This design was run with modified .lib files in place of the original ASAP7 PDK's. Gate delays, capacitances and power were changed (see the excerpt below), so these are not the results of the original ASAP7. The PDK's .lef, .gds and wire RC files are unchanged.

===== src/rtl/fp16_result_collector_if.sv =====
// fp16_result_collector_if
//   Packed-word output stream of the FP16 result collector.
//   m_data  : packed word {newer result, older result}
//   m_valid : m_data holds a valid word
//   m_ready : consumer accepts m_data this cycle
//   master  : collector side (drives data/valid, samples ready)
//   slave   : consumer side (samples data/valid, drives ready)
interface fp16_result_collector_if #(
  parameter int WIDTH = 16
);
  logic [2*WIDTH-1:0] m_data;
  logic               m_valid;
  logic               m_ready;

  modport master (output m_data, output m_valid, input m_ready);
  modport slave  (input m_data, input m_valid, output m_ready);
endinterface


===== src/rtl/fp16_result_collector.sv =====
// fp16_result_collector
//   Pairs consecutive FP16 results into 2*WIDTH-bit words, buffers them in a
//   first-word fall-through FIFO, and keeps NaN / Inf / total result counts.
//   Ports:
//     clk, reset          : single clock, synchronous active-high reset
//     fp16_d, out_valid   : result stream from the multiply-add stage (no backpressure)
//     flush               : emit a pending unpaired half as {0, half}
//     m_if (master)       : m_data / m_valid / m_ready output stream
//     level               : FIFO occupancy
//     overflow            : sticky, a packed word was dropped on a full FIFO
//     nan_cnt, inf_cnt    : saturating class counters
//     res_cnt             : wrapping count of accepted results
module fp16_result_collector #(
  parameter int WIDTH = 16,
  parameter int DEPTH = 8
) (
  input  logic                     clk,
  input  logic                     reset,
  input  logic [WIDTH-1:0]         fp16_d,
  input  logic                     out_valid,
  input  logic                     flush,
  fp16_result_collector_if.master  m_if,
  output logic [$clog2(DEPTH):0]   level,
  output logic                     overflow,
  output logic [15:0]              nan_cnt,
  output logic [15:0]              inf_cnt,
  output logic [31:0]              res_cnt
);

  localparam int AW      = $clog2(DEPTH);
  localparam int LW      = AW + 1;
  localparam int DW      = 2 * WIDTH;
  localparam int MAN_W   = 10;
  localparam int EXP_MSB = WIDTH - 2;
  localparam logic [LW-1:0] FULL_LVL = LW'(DEPTH);

  // Exponent all ones with a non-zero mantissa.
  function automatic logic is_nan(input logic [WIDTH-1:0] v);
    return (v[EXP_MSB:MAN_W] == 5'h1F) && (v[MAN_W-1:0] != 10'h000);
  endfunction

  // Exponent all ones with a zero mantissa (either sign).
  function automatic logic is_inf(input logic [WIDTH-1:0] v);
    return (v[EXP_MSB:MAN_W] == 5'h1F) && (v[MAN_W-1:0] == 10'h000);
  endfunction

  function automatic logic [15:0] sat_inc(input logic [15:0] c);
    return (c == 16'hFFFF) ? c : c + 16'h0001;
  endfunction

  logic [WIDTH-1:0] half_q, half_d;
  logic             half_vld_q, half_vld_d;
  logic [AW-1:0]    wr_ptr_q, wr_ptr_d;
  logic [AW-1:0]    rd_ptr_q, rd_ptr_d;
  logic [LW-1:0]    level_q, level_d;
  logic             overflow_q, overflow_d;
  logic [15:0]      nan_cnt_q, nan_cnt_d;
  logic [15:0]      inf_cnt_q, inf_cnt_d;
  logic [31:0]      res_cnt_q, res_cnt_d;
  logic [DW-1:0]    mem_q [DEPTH];

  logic             push_s;
  logic [DW-1:0]    push_data_s;
  logic             pop_s;
  logic             full_s;
  logic             wr_en_s;
  logic             m_valid_s;

  // Reset gates the head so the consumer sees an empty stream during reset.
  assign m_valid_s    = !reset && (level_q != {LW{1'b0}});
  assign m_if.m_valid = m_valid_s;
  assign m_if.m_data  = m_valid_s ? mem_q[rd_ptr_q] : {DW{1'b0}};
  assign level        = level_q;
  assign overflow     = overflow_q;
  assign nan_cnt      = nan_cnt_q;
  assign inf_cnt      = inf_cnt_q;
  assign res_cnt      = res_cnt_q;

  // Pairing, FIFO bookkeeping and counter next-state.
  always_comb begin
    half_d      = half_q;
    half_vld_d  = half_vld_q;
    push_s      = 1'b0;
    push_data_s = {fp16_d, half_q};

    if (out_valid) begin
      if (half_vld_q) begin
        // Completing a pair wins over flush.
        push_s      = 1'b1;
        push_data_s = {fp16_d, half_q};
        half_vld_d  = 1'b0;
      end else if (flush) begin
        push_s      = 1'b1;
        push_data_s = {{WIDTH{1'b0}}, fp16_d};
        half_vld_d  = 1'b0;
      end else begin
        half_d     = fp16_d;
        half_vld_d = 1'b1;
      end
    end else begin
      if (flush && half_vld_q) begin
        push_s      = 1'b1;
        push_data_s = {{WIDTH{1'b0}}, half_q};
        half_vld_d  = 1'b0;
      end else begin
        push_s = 1'b0;
      end
    end

    pop_s  = m_valid_s && m_if.m_ready;
    full_s = (level_q == FULL_LVL);
    // On a full FIFO a same-cycle pop frees the slot being written.
    wr_en_s = push_s && (!full_s || pop_s);
    overflow_d = overflow_q || (push_s && full_s && !pop_s);

    wr_ptr_d = wr_en_s ? (wr_ptr_q + AW'(1)) : wr_ptr_q;
    rd_ptr_d = pop_s   ? (rd_ptr_q + AW'(1)) : rd_ptr_q;

    case ({wr_en_s, pop_s})
      2'b10:   level_d = level_q + LW'(1);
      2'b01:   level_d = level_q - LW'(1);
      default: level_d = level_q;
    endcase

    if (out_valid) begin
      res_cnt_d = res_cnt_q + 32'd1;
      nan_cnt_d = is_nan(fp16_d) ? sat_inc(nan_cnt_q) : nan_cnt_q;
      inf_cnt_d = is_inf(fp16_d) ? sat_inc(inf_cnt_q) : inf_cnt_q;
    end else begin
      res_cnt_d = res_cnt_q;
      nan_cnt_d = nan_cnt_q;
      inf_cnt_d = inf_cnt_q;
    end
  end

  // State registers with synchronous reset.
  always_ff @(posedge clk) begin
    if (reset) begin
      half_q     <= {WIDTH{1'b0}};
      half_vld_q <= 1'b0;
      wr_ptr_q   <= {AW{1'b0}};
      rd_ptr_q   <= {AW{1'b0}};
      level_q    <= {LW{1'b0}};
      overflow_q <= 1'b0;
      nan_cnt_q  <= 16'h0000;
      inf_cnt_q  <= 16'h0000;
      res_cnt_q  <= 32'h0000_0000;
    end else begin
      half_q     <= half_d;
      half_vld_q <= half_vld_d;
      wr_ptr_q   <= wr_ptr_d;
      rd_ptr_q   <= rd_ptr_d;
      level_q    <= level_d;
      overflow_q <= overflow_d;
      nan_cnt_q  <= nan_cnt_d;
      inf_cnt_q  <= inf_cnt_d;
      res_cnt_q  <= res_cnt_d;
    end
  end

  // FIFO storage; contents need no reset because level gates visibility.
  always_ff @(posedge clk) begin
    if (wr_en_s && !reset) begin
      mem_q[wr_ptr_q] <= push_data_s;
    end
  end

endmodule


===== src/flat_wrapper.sv =====
// flat-port wrapper written by rule: the top's interface ports become plain ports
module fp16_result_collector_flat 
#(
  parameter int WIDTH = 16,
  parameter int DEPTH = 8
)
  (clk, reset, fp16_d, out_valid, flush, level, overflow, nan_cnt, inf_cnt, res_cnt, m_if_m_data, m_if_m_valid, m_if_m_ready);
  fp16_result_collector_if #(.WIDTH(WIDTH)) m_if_i ();
  input  logic clk;
  input  logic reset;
  input  logic [WIDTH-1:0] fp16_d;
  input  logic out_valid;
  input  logic flush;
  output logic [$clog2(DEPTH):0] level;
  output logic overflow;
  output logic [15:0] nan_cnt;
  output logic [15:0] inf_cnt;
  output logic [31:0] res_cnt;
  output wire logic [$bits(m_if_i.m_data)-1:0] m_if_m_data;
  output wire logic [$bits(m_if_i.m_valid)-1:0] m_if_m_valid;
  input wire logic [$bits(m_if_i.m_ready)-1:0] m_if_m_ready;
  assign m_if_m_data = m_if_i.m_data;
  assign m_if_m_valid = m_if_i.m_valid;
  assign m_if_i.m_ready = m_if_m_ready;
  fp16_result_collector #(.WIDTH(WIDTH), .DEPTH(DEPTH)) u_core (.clk(clk), .reset(reset), .fp16_d(fp16_d), .out_valid(out_valid), .flush(flush), .m_if(m_if_i), .level(level), .overflow(overflow), .nan_cnt(nan_cnt), .inf_cnt(inf_cnt), .res_cnt(res_cnt));
endmodule

===== config.mk =====
export PLATFORM = asap7
export DESIGN_NAME = fp16_result_collector_flat
export DESIGN_NICKNAME = d
export VERILOG_FILES = /design/src/rtl/fp16_result_collector_if.sv /design/src/rtl/fp16_result_collector.sv /design/src/flat_wrapper.sv
export SDC_FILE = /design/constraint.sdc
export NUM_CORES = 1
export LEC_CHECK = 0
export BUFFER_PORTS_ARGS = -buffer_cell BUFx2_ASAP7_75t_R
export CORE_UTILIZATION = 45
export CORNER = TC
export DETAILED_ROUTE_END_ITERATION = 10
export GPL_TIMING_DRIVEN = 0
export SLEW_MARGIN = 20
export SYNTH_ARGS = -nofsm -noshare
export SYNTH_HDL_FRONTEND = slang
export SYNTH_SLANG_ARGS = --single-unit
export TC_NLDM_LIB_FILES = /design/modified/asap7sc7p5t_AO_RVT_TT_nldm_211120.lib /design/modified/asap7sc7p5t_INVBUF_RVT_TT_nldm_220122.lib /design/modified/asap7sc7p5t_OA_RVT_TT_nldm_211120.lib /design/modified/asap7sc7p5t_SIMPLE_RVT_TT_nldm_211120.lib /design/modified/asap7sc7p5t_SEQ_RVT_TT_nldm_220123.lib
export TNS_END_PERCENT = 10

===== constraint.sdc =====
# times in ps, capacitances in fF
create_clock -name clk -period 400 [get_ports clk]
set_clock_uncertainty 20 [all_clocks]
set_input_delay 40 -clock clk [delete_from_list [all_inputs] [get_ports clk]]
set_output_delay 40 -clock clk [all_outputs]
set_load 10 [all_outputs]

===== asap7_excerpts/config.mk =====
# From asap7/config.mk (excerpt)
# A value set with ?= is a default, which the design's own settings replace.
export DONT_USE_CELLS          = *x1p*_ASAP7* *xp*_ASAP7*
export DONT_USE_CELLS          += SDF* ICG*
export IO_PLACER_H             ?= M4
export IO_PLACER_V             ?= M5
export PLACE_DENSITY ?= 0.60
export MIN_ROUTING_LAYER       ?= M2
export MIN_CLK_ROUTING_LAYER   ?= M4
export MAX_ROUTING_LAYER       ?= M7

===== asap7_excerpts/tech.lef =====
# From asap7/lef/asap7_tech_1x_201209.lef (excerpt)
LAYER M2
  TYPE ROUTING ;
  DIRECTION HORIZONTAL ;
  WIDTH 0.018 ;
  PITCH 0.045 0.036 ;
END M2
LAYER M3
  TYPE ROUTING ;
  DIRECTION VERTICAL ;
  PITCH 0.036 ;
  WIDTH 0.018 ;
END M3
LAYER M4
  TYPE ROUTING ;
  DIRECTION HORIZONTAL ;
  PITCH 0.048 ;
  WIDTH 0.024 ;
END M4
LAYER M5
  TYPE ROUTING ;
  DIRECTION VERTICAL ;
  PITCH 0.048 ;
  WIDTH 0.024 ;
END M5
LAYER M6
  TYPE ROUTING ;
  DIRECTION HORIZONTAL ;
  PITCH 0.064 ;
  WIDTH 0.032 ;
END M6
LAYER M7
  TYPE ROUTING ;
  DIRECTION VERTICAL ;
  PITCH 0.064 ;
  WIDTH 0.032 ;
  TYPE ROUTING ;
  DIRECTION VERTICAL ;
END M7
# From asap7/lef/asap7sc7p5t_28_R_1x_220121a.lef (excerpt)
SITE asap7sc7p5t
  CLASS CORE ;
  SIZE 0.054 BY 0.270 ;
END asap7sc7p5t

===== asap7_excerpts/setRC.tcl =====
# From asap7/setRC.tcl (excerpt)
# Resistance in kohm and capacitance in fF, per um of wire. Final timing uses extracted values instead.
set_layer_rc -layer M2 -resistance 4.62311E-02 -capacitance 1.84542E-01
set_layer_rc -layer M3 -resistance 3.63251E-02 -capacitance 1.53955E-01
set_layer_rc -layer M4 -resistance 2.03083E-02 -capacitance 1.89434E-01
set_layer_rc -layer M5 -resistance 1.93005E-02 -capacitance 1.71593E-01
set_layer_rc -layer M6 -resistance 1.18619E-02 -capacitance 1.76146E-01
set_layer_rc -layer M7 -resistance 1.25311E-02 -capacitance 1.47030E-01
set_wire_rc -signal -resistance 3.23151E-02 -capacitance 1.73323E-01
set_wire_rc -clock -resistance 5.13971E-02 -capacitance 1.44549E-01

===== asap7_excerpts/modified/cells.lib =====
/* modified .lib: these are not the original PDK's values */
/* Excerpt of the modified library that the flow read. It holds, for a selection of cell families,
   the type with the most total area after synthesis of the first run. It also covers part of the
   worst setup path after layout of the first run. Some of that path's arcs have their delay table,
   with only the index points near the path's slews and loads. Of an arc's conditions, only those
   that set its delay on the path are kept. Further tables are examples, with their first few index
   points only. Units and nominal conditions, the same in each file, are given once. Other cells,
   attributes and tables are omitted. */
/* /design/modified/asap7sc7p5t_AO_RVT_TT_nldm_211120.lib (modified) */
library (asap7sc7p5t_AO_RVT_TT_nldm_211120) {
  delay_model : table_lookup;
  capacitive_load_unit (1,ff);
  leakage_power_unit : "1pW";
  time_unit : "1ps";
  voltage_unit : "1V";
  nom_voltage : 0.7;
  lu_table_template (delay_template_7x7_x1) {
    variable_1 : input_net_transition;
    variable_2 : total_output_net_capacitance;
  }
  cell (AO21x1_ASAP7_75t_R) {
    area : 0.08748;
    leakage_power () {
      value : 200.199;
    }
    pin (Y) {
      direction : output;
      function : "(A1 * A2) + (B)";
      max_capacitance : 46.08;
      timing () {
        related_pin : "A1";
        timing_sense : positive_unate;
        timing_type : combinational;
        cell_rise (delay_template_7x7_x1) {
          index_1 ("5, 10");
          index_2 ("0.72, 1.44, 2.88");
          values ( \
            "19.5211, 23.3525, 30.3147", \
            "20.8182, 24.6478, 31.6036" \
          );
        }
      }
    }
    pin (A1) {
      direction : input;
      capacitance : 0.583826;
      rise_capacitance : 0.583826;
      fall_capacitance : 0.574853;
    }
    pin (A2) {
      direction : input;
      capacitance : 0.598521;
      rise_capacitance : 0.598521;
      fall_capacitance : 0.59809;
    }
    pin (B) {
      direction : input;
      capacitance : 0.599274;
      rise_capacitance : 0.592735;
      fall_capacitance : 0.599274;
    }
  }
}
/* /design/modified/asap7sc7p5t_INVBUF_RVT_TT_nldm_220122.lib (modified) */
library (asap7sc7p5t_INVBUF_RVT_TT_nldm_211120) {
  lu_table_template (delay_template_7x7_x1) {
    variable_1 : input_net_transition;
    variable_2 : total_output_net_capacitance;
  }
  cell (BUFx2_ASAP7_75t_R) {
    area : 0.0729;
    leakage_power () {
      value : 212.825;
    }
    pin (Y) {
      direction : output;
      function : "A";
      max_capacitance : 92.16;
      timing () {
        related_pin : "A";
        timing_sense : positive_unate;
        timing_type : combinational;
        cell_rise (delay_template_7x7_x1) {
          index_1 ("10, 20, 40, 80");
          index_2 ("1.44, 2.88, 5.76, 11.52, 23.04, 46.08");
          values ( \
            "14.5824, 17.1119, 21.8533, 30.7141, 48.293, 83.4118", \
            "17.0999, 19.6466, 24.282, 33.1407, 50.756, 85.875", \
            "21.2744, 23.9008, 28.5846, 37.4812, 55.0513, 90.1578", \
            "26.9311, 29.6358, 34.3536, 43.2979, 60.9095, 96.0614" \
          );
        }
        cell_fall (delay_template_7x7_x1) {
          index_1 ("10, 20");
          index_2 ("5.76, 11.52");
          values ( \
            "21.9358, 29.3884", \
            "24.6519, 32.1831" \
          );
        }
      }
    }
    pin (A) {
      direction : input;
      capacitance : 0.566336;
      rise_capacitance : 0.566336;
      fall_capacitance : 0.566284;
    }
  }
  cell (INVx1_ASAP7_75t_R) {
    area : 0.04374;
    leakage_power () {
      value : 111.526;
    }
    pin (Y) {
      direction : output;
      function : "!A";
      max_capacitance : 46.08;
      timing () {
        related_pin : "A";
        timing_sense : negative_unate;
        timing_type : combinational;
        cell_rise (delay_template_7x7_x1) {
          index_1 ("5, 10, 20");
          index_2 ("0.72, 1.44, 2.88");
          values ( \
            "4.48965, 6.39681, 10.1241", \
            "5.65458, 7.55034, 11.2534", \
            "7.53558, 9.92459, 13.757" \
          );
        }
      }
    }
    pin (A) {
      direction : input;
      capacitance : 0.644725;
      rise_capacitance : 0.644725;
      fall_capacitance : 0.644433;
    }
  }
}
/* /design/modified/asap7sc7p5t_OA_RVT_TT_nldm_211120.lib (modified) */
library (asap7sc7p5t_OA_RVT_TT_nldm_211120) {
  lu_table_template (delay_template_7x7_x1) {
    variable_1 : input_net_transition;
    variable_2 : total_output_net_capacitance;
  }
  power_lut_template (power_template_7x7_x1) {
    variable_1 : input_transition_time;
    variable_2 : total_output_net_capacitance;
  }
  cell (OA211x2_ASAP7_75t_R) {
    area : 0.11664;
    pin (Y) {
      direction : output;
      function : "(A1 * B * C) + (A2 * B * C)";
      max_capacitance : 92.16;
      timing () {
        related_pin : "C";
        timing_sense : positive_unate;
        timing_type : combinational;
        when : "(A1 * A2 * B)";
        cell_fall (delay_template_7x7_x1) {
          index_1 ("10, 20");
          index_2 ("1.44, 2.88, 5.76");
          values ( \
            "31.3048, 34.6084, 39.8249", \
            "34.1042, 37.4043, 42.5965" \
          );
        }
      }
    }
    pin (A1) {
      direction : input;
      capacitance : 0.629639;
      rise_capacitance : 0.623229;
      fall_capacitance : 0.629639;
    }
    pin (A2) {
      direction : input;
      capacitance : 0.666811;
      rise_capacitance : 0.66648;
      fall_capacitance : 0.666811;
    }
    pin (B) {
      direction : input;
      capacitance : 0.508017;
      rise_capacitance : 0.508017;
      fall_capacitance : 0.499938;
    }
    pin (C) {
      direction : input;
      capacitance : 0.521746;
      rise_capacitance : 0.521746;
      fall_capacitance : 0.510654;
    }
  }
  cell (OA21x2_ASAP7_75t_R) {
    area : 0.10206;
    leakage_power () {
      value : 392.987;
    }
    pin (Y) {
      direction : output;
      function : "(A1 * B) + (A2 * B)";
      max_capacitance : 92.16;
      internal_power () {
        related_pin : "B";
        when : "(!A1 * A2)";
        rise_power (power_template_7x7_x1) {
          index_1 ("5, 10, 20");
          index_2 ("1.44, 2.88");
          values ( \
            "0.169916, 0.178127", \
            "0.166293, 0.174257", \
            "0.1622, 0.165886" \
          );
        }
      }
    }
    pin (A1) {
      direction : input;
      capacitance : 0.715542;
      rise_capacitance : 0.705817;
      fall_capacitance : 0.715542;
    }
    pin (A2) {
      direction : input;
      capacitance : 0.754509;
      rise_capacitance : 0.753262;
      fall_capacitance : 0.754509;
    }
    pin (B) {
      direction : input;
      capacitance : 0.738724;
      rise_capacitance : 0.738724;
      fall_capacitance : 0.728993;
    }
  }
}
/* /design/modified/asap7sc7p5t_SIMPLE_RVT_TT_nldm_211120.lib (modified) */
library (asap7sc7p5t_SIMPLE_RVT_TT_nldm_211120) {
  lu_table_template (delay_template_7x7_x1) {
    variable_1 : input_net_transition;
    variable_2 : total_output_net_capacitance;
  }
  power_lut_template (power_template_7x7_x1) {
    variable_1 : input_transition_time;
    variable_2 : total_output_net_capacitance;
  }
  cell (AND3x1_ASAP7_75t_R) {
    area : 0.08748;
    leakage_power () {
      value : 131.996;
    }
    pin (Y) {
      direction : output;
      function : "(A * B * C)";
      max_capacitance : 46.08;
      timing () {
        related_pin : "B";
        timing_sense : positive_unate;
        timing_type : combinational;
        cell_fall (delay_template_7x7_x1) {
          index_1 ("10, 20, 40, 80");
          index_2 ("0.72, 1.44");
          values ( \
            "18.4869, 21.5088", \
            "22.3269, 25.3555", \
            "28.0994, 31.2393", \
            "35.9618, 39.276" \
          );
        }
      }
    }
    pin (A) {
      direction : input;
      capacitance : 0.760784;
      rise_capacitance : 0.759942;
      fall_capacitance : 0.760784;
    }
    pin (B) {
      direction : input;
      capacitance : 0.713389;
      rise_capacitance : 0.713389;
      fall_capacitance : 0.69802;
    }
    pin (C) {
      direction : input;
      capacitance : 0.712454;
      rise_capacitance : 0.712454;
      fall_capacitance : 0.695667;
    }
  }
  cell (MAJx2_ASAP7_75t_R) {
    area : 0.13122;
    leakage_power () {
      value : 416.879;
    }
    pin (Y) {
      direction : output;
      function : "(A * B) + (A * C) + (B * C)";
      max_capacitance : 92.16;
      timing () {
        related_pin : "A";
        timing_sense : positive_unate;
        timing_type : combinational;
        cell_rise (delay_template_7x7_x1) {
          index_1 ("5, 10, 20");
          index_2 ("1.44, 2.88, 5.76");
          values ( \
            "20.4981, 24.1354, 30.3113", \
            "21.8934, 25.5235, 31.6991", \
            "24.9531, 28.569, 34.7439" \
          );
        }
      }
    }
    pin (A) {
      direction : input;
      capacitance : 0.747022;
      rise_capacitance : 0.746567;
      fall_capacitance : 0.747022;
    }
    pin (B) {
      direction : input;
      capacitance : 1.40964;
      rise_capacitance : 1.39846;
      fall_capacitance : 1.40964;
    }
    pin (C) {
      direction : input;
      capacitance : 1.19876;
      rise_capacitance : 1.19876;
      fall_capacitance : 1.19772;
    }
  }
  cell (NAND2x1_ASAP7_75t_R) {
    area : 0.08748;
    leakage_power () {
      value : 123.168;
    }
    pin (Y) {
      direction : output;
      function : "(!A) + (!B)";
      max_capacitance : 46.08;
      timing () {
        related_pin : "B";
        timing_sense : negative_unate;
        timing_type : combinational;
        cell_fall (delay_template_7x7_x1) {
          index_1 ("20, 40, 80");
          index_2 ("0.72, 1.44");
          values ( \
            "8.68343, 11.1425", \
            "10.9681, 14.3643", \
            "13.5839, 18.1797" \
          );
        }
      }
      internal_power () {
        related_pin : "B";
        rise_power (power_template_7x7_x1) {
          index_1 ("5, 10, 20");
          index_2 ("0.72, 1.44, 2.88");
          values ( \
            "0.131849, 0.137093, 0.141341", \
            "0.126662, 0.130771, 0.135524", \
            "0.12153, 0.124657, 0.129393" \
          );
        }
      }
    }
    pin (A) {
      direction : input;
      capacitance : 1.24763;
      rise_capacitance : 1.24763;
      fall_capacitance : 1.202;
    }
    pin (B) {
      direction : input;
      capacitance : 1.24782;
      rise_capacitance : 1.24594;
      fall_capacitance : 1.24782;
    }
  }
  cell (NOR2x1_ASAP7_75t_R) {
    area : 0.08748;
    leakage_power () {
      value : 110.785;
    }
    pin (Y) {
      direction : output;
      function : "(!A * !B)";
      max_capacitance : 46.08;
      timing () {
        related_pin : "A";
        timing_sense : negative_unate;
        timing_type : combinational;
        cell_rise (delay_template_7x7_x1) {
          index_1 ("5, 10");
          index_2 ("0.72, 1.44, 2.88");
          values ( \
            "7.02708, 9.15136, 13.3362", \
            "8.16553, 10.3066, 14.5132" \
          );
        }
      }
    }
    pin (A) {
      direction : input;
      capacitance : 1.1015;
      rise_capacitance : 1.06012;
      fall_capacitance : 1.1015;
    }
    pin (B) {
      direction : input;
      capacitance : 1.1189;
      rise_capacitance : 1.1189;
      fall_capacitance : 1.11618;
    }
  }
  cell (OR3x1_ASAP7_75t_R) {
    area : 0.08748;
    leakage_power () {
      value : 150.155;
    }
    pin (Y) {
      direction : output;
      function : "(A) + (B) + (C)";
      max_capacitance : 46.08;
      timing () {
        related_pin : "C";
        timing_sense : positive_unate;
        timing_type : combinational;
        cell_fall (delay_template_7x7_x1) {
          index_1 ("10, 20");
          index_2 ("0.72, 1.44, 2.88");
          values ( \
            "34.8888, 39.205, 46.3452", \
            "37.395, 41.7052, 48.8159" \
          );
        }
      }
    }
    pin (A) {
      direction : input;
      capacitance : 0.751216;
      rise_capacitance : 0.751216;
      fall_capacitance : 0.748553;
    }
    pin (B) {
      direction : input;
      capacitance : 0.702389;
      rise_capacitance : 0.688014;
      fall_capacitance : 0.702389;
    }
    pin (C) {
      direction : input;
      capacitance : 0.702752;
      rise_capacitance : 0.687036;
      fall_capacitance : 0.702752;
    }
  }
  cell (XNOR2x2_ASAP7_75t_R) {
    area : 0.16038;
    leakage_power () {
      value : 309.863;
    }
    pin (Y) {
      direction : output;
      function : "(A * B) + (!A * !B)";
      max_capacitance : 92.16;
      timing () {
        related_pin : "A";
        timing_sense : positive_unate;
        timing_type : combinational;
        when : "B";
        cell_rise (delay_template_7x7_x1) {
          index_1 ("5, 10");
          index_2 ("1.44, 2.88, 5.76");
          values ( \
            "16.5346, 19.3251, 24.1172", \
            "17.4064, 20.1965, 24.9896" \
          );
        }
      }
    }
    pin (A) {
      direction : input;
      capacitance : 1.05047;
      rise_capacitance : 1.04586;
      fall_capacitance : 1.05047;
    }
    pin (B) {
      direction : input;
      capacitance : 1.01558;
      rise_capacitance : 1.01558;
      fall_capacitance : 0.902632;
    }
  }
}
/* /design/modified/asap7sc7p5t_SEQ_RVT_TT_nldm_220123.lib (modified) */
library (asap7sc7p5t_SEQ_RVT_TT_nldm_220123) {
  lu_table_template (delay_template_7x7) {
    variable_1 : input_net_transition;
    variable_2 : total_output_net_capacitance;
  }
  power_lut_template (passive_power_template_7x1) {
    variable_1 : input_transition_time;
  }
  cell (DFFHQNx1_ASAP7_75t_R) {
    area : 0.2916;
    leakage_power () {
      value : 489.34;
    }
    pin (QN) {
      direction : output;
      function : "IQN";
      max_capacitance : 46.08;
      timing () {
        related_pin : "CLK";
        timing_sense : non_unate;
        timing_type : rising_edge;
        cell_rise (delay_template_7x7) {
          index_1 ("5, 10, 20");
          index_2 ("0.72, 1.44, 2.88");
          values ( \
            "31.8822, 35.1958, 40.5925", \
            "33.0557, 36.373, 41.7709", \
            "35.2713, 38.5896, 43.9869" \
          );
        }
      }
    }
    pin (CLK) {
      direction : input;
      capacitance : 0.450999;
      rise_capacitance : 0.450744;
      fall_capacitance : 0.450999;
      internal_power () {
        when : "(!D * !QN)";
        fall_power (passive_power_template_7x1) {
          index_1 ("5, 10, 20");
          values ( \
            "0.350041, 0.347947, 0.344349" \
          );
        }
      }
    }
    pin (D) {
      direction : input;
      capacitance : 0.530881;
      rise_capacitance : 0.530881;
      fall_capacitance : 0.527921;
    }
    ff (IQN,IQNN) {
      clocked_on : "CLK";
      next_state : "!D";
    }
  }
}

The following results are with the modified .lib, not the original.
## Cells and area after synthesis of the first run, for the excerpt's cell types

Instances and area:

| library cell | number | area (µm²) |
|---|---|---|
| DFFHQNx1 | 351 | 102.352 |
| NAND2x1 | 439 | 38.404 |
| OA21x2 | 278 | 28.373 |
| OA211x2 | 160 | 18.662 |
| BUFx2 | 141 | 10.279 |
| INVx1 | 210 | 9.185 |
| OR3x1 | 97 | 8.486 |
| AND3x1 | 63 | 5.511 |
| XNOR2x2 | 19 | 3.047 |
| AO21x1 | 18 | 1.575 |
| NOR2x1 | 12 | 1.050 |
| MAJx2 | 2 | 0.262 |
| other types (18) | 163 | 18.108 |
| total | 1953 | 245.294 |

## Cell delays on the worst setup path of the routed design of the first run

With extracted wires. A load is pins plus wire; the timer also models wire resistance, so a delay can differ from the table's value at that load.

- Kind: register -> output
- Launch clock arrival: 67.6 ps

Arcs:

| library cell | arc | transitions | wire delay to the input (ps) | input slew (ps) | fanout | load capacitance (fF) | arc delay (ps) | output arrival (ps) |
|---|---|---|---|---|---|---|---|---|
| DFFHQNx1 | CLK -> QN | rise -> rise | 0.0 | 13.0 | 1 | 1.05 | 35.2 | 102.8 |
| BUFx2 | A -> Y | rise -> rise | 0.1 | 14.1 | 4 | 2.70 | 17.7 | 120.7 |
| BUFx2 | A -> Y | rise -> rise | 0.2 | 12.5 | 10 | 9.15 | 26.9 | 147.8 |
| BUFx2 | A -> Y | rise -> rise | 1.8 | 35.9 | 10 | 14.10 | 39.4 | 188.9 |
| NAND2x1 | B -> Y | rise -> fall | 2.6 | 54.1 | 1 | 0.80 | 12.3 | 203.8 |
| OA211x2 | C -> Y | fall -> fall | 0.1 | 14.6 | 1 | 1.53 | 32.7 | 236.7 |
| OR3x1 | C -> Y | fall -> fall | 0.3 | 12.8 | 1 | 1.38 | 39.5 | 276.4 |
| AND3x1 | B -> Y | fall -> fall | 0.2 | 20.3 | 1 | 1.19 | 24.3 | 300.9 |
| BUFx2 | A -> Y | fall -> fall | 0.2 | 13.6 | 1 | 10.14 | 28.0 | 329.1 |

- Arrival time: 330.1 ps
- Data required time: 340.0 ps
- Slack: 9.9 ps

The following results are with the modified .lib, not the original.
==> results.py, run 1 <==
metrics = {
    "sta": {
        "slew_violations": 0,
        "slew_headroom": 0.704,
        "period_minus_slack_ps": 390,
        "hold_viol": 0,
        "worst_slack_ps": 9.94,
        "worst_pin_slew_ps": 94.6,
        "rsz0062_at_grt": "yes",
        "fmax_ghz": 2.56,
        "setup_violations": 0,
        "fin_crit_sh": 0.975,
    },
    "pwr": {
        "switching_share": 0.358,
        "pwr-share-seq": 0.388,
        "p_int_w": 0.00147,
        "cellPowerDensity_mw_per_mm2": 8520,
        "max-vdd-ir-drop_uv": 3120,
        "switching_power_w": 0.000821,
        "p_leak_nw": 485,
        "p_clk_frac": 0.332,
        "combinationalPowerShare": 0.280,
    },
    "synth": {
        "yosys.cell_types.count": 30,
        "synthCells": 1953,
        "avgSynthCellArea_sq_um": 0.126,
        "synth_fp_nets": 1975,
        "synth_area_leaders": "DFFHQNx1 42%, NAND2x1 16%, OA21x2 12%",
        "synth_top_area_cell": "DFFHQNx1",
        "synthDominantCellAreaShare": 0.417,
        "yosys_warnings": 1,
        "ys_seq_elements": 351,
        "syn_area_sq_um": 245,
        "seq_area_frac_synth": 0.417,
    },
    "final_layout": {
        "area_delta_synth_final_pct": 9.96,
        "nNetsFinal": 2154,
        "fin_cells": 2316,
        "final_cell_mix": "439 x NAND2x1, 351 x DFFHQNx1, 294 x BUFx2, 278 x OA21x2, 210 x INVx1",
        "final_common_cell": "NAND2x1",
        "fin_util": 0.499,
        "diodes": 0,
        "drive_gt1_frac": 0.400,
        "n_fill_cell": 2906,
    },
    "worst_setup_path": {
        "worst-path-stages": 8,
        "crit_path_end": "m_if_m_data[7]",
        "path_class": "reg2out",
        "cp_max_fo": 10,
        "worstPathRequired_ps": 340,
        "reg2reg_slack_ps": 35,
        "rr_endpoint": "u_core.res_cnt[29]",
        "setup.worst_path.end_class": "primary output",
        "crit_buf_inv": 4,
        "slowest_delay_ps": 39,
        "cp.arrival_ps": 330,
        "slowest_stage": "OR3x1",
        "r2r_cells": 6,
        "path_common_cell": "BUFx2",
        "critPathTopFamily": "buffers and inverters",
        "worstPathCellList": "BUFx2 -> BUFx2 -> BUFx2 -> NAND2x1 -> OA211x2 -> OR3x1 -> AND3x1 -> BUFx2",
        "start_kind": "flip-flop",
        "reg2reg_from": "u_core.res_cnt[10]",
    },
    "flow_run": {
        "maxCapViolations": 0,
    },
    "floorplan": {
        "pin_count": 123,
        "die-width_microns": 25.3,
        "die_area_sq_um": 642,
        "core_region_area_sq_um": 540,
        "start_util": 0.454,
        "row_count": 86,
        "die_h_microns": 25.3,
    },
    "grt": {
        "grt_pass1_vias": 16100,
        "grt_pass1_wl_microns": 8930,
        "grt_overflow_total": 0,
        "grt_usage": 0.109,
        "grt_max_degree": 26,
    },
    "route": {
        "drcViolationCount": 0,
        "m3_length_microns": 2780,
        "avgViaCountPerCell": 7.64,
        "wl_per_cell_microns": 2.55,
        "detail-route-antenna-nets": 0,
        "vias": 17700,
        "wirelength_m2_microns": 2570,
        "m4_length_microns": 461,
        "dr.pass1.iters": 3,
        "drt_wl_total_microns": 5910,
        "drt_iter0_markers": 334,
    },
    "clock_tree": {
        "cts_buffers": 19,
        "root_buffer": "BUFx8",
        "cts_tree": "done",
        "clk_latency_ps": 70,
        "clk_pin_slew_ps": 16,
        "cts.sinks": 351,
        "htreeDepth": 1,
        "clk_path_buf_depth": 3,
        "cts_setup_buffers": 0,
    },
    "placement": {
        "place_ws_ps": 31.9,
        "gp_congestion": 0.567,
        "hpwl_microns": 4230,
        "placedCellCount": 2247,
        "port_buffers": 122,
    },
    "hold_path": {
        "hold_path.class": "in2reg",
    },
    "run_status": {
        "status": "complete, no violations",
    },
}
[stage by stage]
step                instance area [sq um]  hold slack [ps]  setup TNS [ps]  total power (W)
CTS                                   270            0.854               0          0.00231
global route                          270             2.69           -8.26          0.00237
finish                                270             2.60               0          0.00230
floorplan                             245             22.3               0          0.00145
global placement                      259             23.5               0          0.00154
detailed placement                    259             24.2               0          0.00154
[power by group through the flow]
stage	sequential [W]	combinational (W)	clock (W)
detailed placement	0.000908	0.000634	0
finish	0.000891	0.000643	0.000763
global route	0.000898	0.000673	0.000798
floorplan	0.000900	0.000547	0
CTS	0.000892	0.000644	0.000770
global placement	0.000907	0.000631	0
[state kept, by name, indices dropped and copies added, names as in the netlist, named ones only]
name / flops
u_core.wr_ptr_q: 3
u_core.res_cnt: 32
u_core.level: 4
u_core.half_vld_q: 1
u_core.nan_cnt: 16
u_core.inf_cnt: 16
u_core.rd_ptr_q: 3
u_core.half_q: 16
u_core.overflow: 1
u_core.mem_q: 256
[cells in the mapped netlist, drive strengths merged]
cell type and instances:
NAND2 439, DFFHQN 351, OA21 278, INV 210
OA211 160, BUF 142, OR3 97, AND3 63
AND2 41, OR4 37, OAI21 19, XNOR2 19
AO21 18, OR5 15, OR2 14, NOR2 12
AND4 7, NOR3 6, AOI211 5, AOI21 5
NAND3 5, AND5 2, AO31 2, MAJ 2
XOR2 2, AO211 1, FA 1
[worst reg2reg max path, stage delays in order (launching register included)]
cell      delay [ps]
DFFHQNx1          48
OR4x1             61
OR4x1             79
OR3x1             47
BUFx3             22
OR5x1             67
OAI21x1           10
[metal layers]
metal	up-vias	global-route usage	part of all wire
M5	0	0.0142	0.015
M2	9940	0.276	0.43
M3	826	0.217	0.47
M1	6841	-	-
M6	0	0	0
M4	88	0.0215	0.078
M7	-	0	0
[cells by family after synthesis]
kind of cell    count (synthesis)  share of synthesized area
fa+ha+maj                       3                    0.00190
buf+inv                       352                     0.0797
flops                         351                      0.417
simple gates                  738                      0.271
compound gates                488                      0.216
xor+xnor                       21                     0.0137
[cell type report]
| class | count | area (sq um) | share of cell area |
|---|---|---|---|
| Buffer | 142 | 10.5 | 0.0388 |
| Inverter | 210 | 9.19 | 0.0341 |
| Clock buffer | 30 | 7.52 | 0.0279 |
| Tap cell | 172 | 5.02 | 0.0186 |
| Timing Repair Buffer | 158 | 11.5 | 0.0427 |
| Clock inverter | 3 | 0.262 | 0.000973 |
| Multi-Input combinational cell | 1250 | 123 | 0.457 |
| Sequential cell | 351 | 102 | 0.379 |
[timing repair]
item	4_1_cts	5_1_grt
hold buffers	36	0
hold endpoints to repair	18	0
endpoints found under the setup margin	4	15
resized for setup	1	6
pin swaps	0	0
[worst min path at each step]
stage | to | start | cells past startpoint
2_1_floorplan | u_core.nan_cnt[15] | u_core.nan_cnt[15] | 1
3_5_place_dp | u_core.nan_cnt[15] | u_core.nan_cnt[15] | 1
6_report | u_core.res_cnt[0] | out_valid | 3
3_3_place_gp | u_core.nan_cnt[15] | u_core.nan_cnt[15] | 1
4_1_cts | u_core.res_cnt[0] | out_valid | 3
5_1_grt | u_core.res_cnt[0] | out_valid | 3
Power figures use the tool's default switching activity.
==> run 2: changes to the inputs <==
--- a/config.mk
+++ b/config.mk
@@ -12,2 +12,3 @@
 export GPL_TIMING_DRIVEN = 0
+export PLACE_DENSITY = 0.67
 export SLEW_MARGIN = 20
==> constraint.sdc (replaced) <==
# times in ps, capacitances in fF
create_clock -name clk -period 400 [get_ports clk]
set_clock_uncertainty 20 [all_clocks]
set_input_delay 80 -clock clk [delete_from_list [all_inputs] [get_ports clk]]
set_output_delay 80 -clock clk [all_outputs]
set_load 10 [all_outputs]
The following results are with the modified .lib, not the original.
==> run 2 against run 1 <==
First-iteration DRC count is 12% lower. Sequential cell count unchanged. Critical endpoint is now m_if_m_data[26]. Design area barely moved. Critical path type unchanged. Count of clock-buffer cells in the layout fell by 3. Total power fell by 0.81%. Sequential power hardly changed. Global-route usage down 0.44 points.
==> results.py, run 2 (synthesis results as in run 1) <==
metrics = {
    "floorplan": {
        "die_area_sq_um": 642,
        "die-width_microns": 25.3,
        "row_count": 86,
        "start_util": 0.454,
        "pin_count": 123,
        "die_h_microns": 25.3,
        "core_region_area_sq_um": 540,
    },
    "pwr": {
        "cellPowerDensity_mw_per_mm2": 8450,
        "switching_power_w": 0.000822,
        "p_leak_nw": 493,
        "max-vdd-ir-drop_uv": 3640,
        "combinationalPowerShare": 0.289,
        "power_w": 0.00228,
        "pwr-share-seq": 0.391,
        "p_int_w": 0.00146,
        "switching_share": 0.361,
        "p_clk_frac": 0.319,
    },
    "clock_tree": {
        "cts_tree": "done",
        "htreeDepth": 1,
        "root_buffer": "BUFx8",
        "cts.sinks": 351,
        "cts_buffers": 19,
        "clk_path_buf_depth": 3,
        "clk_latency_ps": 70,
        "ctsHoldBuffers": 0,
        "clk_pin_slew_ps": 14,
    },
    "sta": {
        "setup_violations": 0,
        "fmax_ghz": 2.52,
        "hold_viol": 0,
        "tns_ps": 0,
        "slew_violations": 0,
        "rsz0062_at_grt": "yes",
        "period_minus_slack_ps": 396,
        "fin_crit_sh": 0.991,
        "slew_headroom": 0.698,
        "worst_pin_slew_ps": 96.7,
    },
    "final_layout": {
        "design_area_sq_um": 270,
        "final_cell_mix": "438 x NAND2x1, 351 x DFFHQNx1, 278 x OA21x2, 215 x BUFx2, 210 x INVx1",
        "diodes": 0,
        "top_register": "u_core.mem_q",
        "nNetsFinal": 2120,
        "area_delta_synth_final_pct": 9.93,
        "final_common_cell": "NAND2x1",
        "n_fill_cell": 2764,
        "fin_cells": 2281,
        "drive_gt1_frac": 0.392,
        "largest_register_ffs": 256,
    },
    "grt": {
        "grt_pass1_wl_microns": 8620,
        "grt_usage": 0.105,
        "grt_overflow_total": 0,
        "grt_max_degree": 26,
        "grt_pass1_vias": 15700,
    },
    "route": {
        "drt_iter0_markers": 294,
        "wl_per_cell_microns": 2.51,
        "dr.pass1.iters": 4,
        "avgViaCountPerCell": 7.68,
        "detail-route-antenna-nets": 0,
        "vias": 17500,
        "drt_wl_total_microns": 5730,
        "drcViolationCount": 0,
    },
    "worst_setup_path": {
        "worstPathRequired_ps": 300,
        "cp_max_fo": 10,
        "reg2reg_from": "u_core.res_cnt[10]",
        "cp.arrival_ps": 296,
        "start_kind": "flip-flop",
        "path_class": "reg2out",
        "setup.worst_path.end_class": "primary output",
    },
    "hold_path": {
        "hold_path.class": "in2reg",
        "hold_path_startpoint": "fp16_d[10]",
    },
    "placement": {
        "gp_congestion": 0.567,
        "hpwl_microns": 4150,
        "placedCellCount": 2247,
        "placed_area_sq_um": 259,
        "port_buffers": 122,
    },
    "run_status": {
        "status": "complete, no violations",
    },
    "flow_run": {
        "maxCapViolations": 0,
    },
}
## run 2: cell count changes in the layout (fill, tap and decap cells not counted), sizes merged
cell | before | now
BUF | 330 | 293
INV | 213 | 214
CKINVDC | 0 | 1
## run 2: per-layer routing
metal / track usage / up-vias / wire length, microns
M7: 0 / - / 0
M6: 0 / 0 / 1
M5: 0.0157 / 2 / 122
M4: 0.0209 / 103 / 478
M3: 0.211 / 874 / 2720
M2: 0.260 / 9774 / 2400
M1: - / 6772 / -
## run 2: final timing paths
| kind | endpoint | depth (start not counted) | slack (ps) |
|---|---|---|---|
| hold / removal | u_core.half_q[10] | 2 | 21 |
| setup reg to reg | u_core.res_cnt[29] | 6 | 34 |
| setup / recovery | m_if_m_data[26] | 8 | 4 |
| hold reg to reg | u_core.nan_cnt[15] | 1 | 24 |
## run 2: power groups by stage
stage	registers [W]	logic [W]	clock network (W)
after floorplan	0.000900	0.000547	0
after global placement	0.000907	0.000627	0
after detailed placement	0.000908	0.000632	0
after CTS	0.000893	0.000651	0.000731
after global routing	0.000898	0.000687	0.000758
final	0.000892	0.000659	0.000728
## run 2: cell type report
| cell class | count | area, sq um | area share |
|---|---|---|---|
| inverters | 210 | 9.19 | 0.0341 |
| plain buffers | 142 | 12.4 | 0.0461 |
| clock buffers | 27 | 6.81 | 0.0253 |
| multi-input cells | 1250 | 124 | 0.458 |
| well taps | 172 | 5.02 | 0.0186 |
| flip-flops and latches | 351 | 102 | 0.380 |
| repair buffers | 124 | 9.64 | 0.0357 |
| clock inverters | 5 | 0.656 | 0.00243 |
## run 2: timing repair
action | CTS | global route
endpoints found under the setup margin | 32 | 29
hold endpoints to repair | 0 | 0
cloned | 1 | 0
resized for setup | 79 | 20
pin swaps | 1 | 11
setup buffers | 0 | 1
## run 2: through the flow
step            util  setup slack, ps  hold slack, ps
3_3_place_gp   0.480            -15.9            23.6
3_5_place_dp   0.480            -18.5            24.0
6_report       0.499             3.52            21.5
4_1_cts        0.497            0.792            18.6
5_1_grt        0.499            -4.82            18.0
2_1_floorplan      -             38.3            22.3
## run 2: worst max-delay path, stage by stage (launching register included)
cell and delay (ps):
DFFHQNx1 37, BUFx6f 17, BUFx6f 16, BUFx6f 18, NAND2x1 10, OA211x2 31, OR3x1 37, AND3x1 27
BUFx3 25
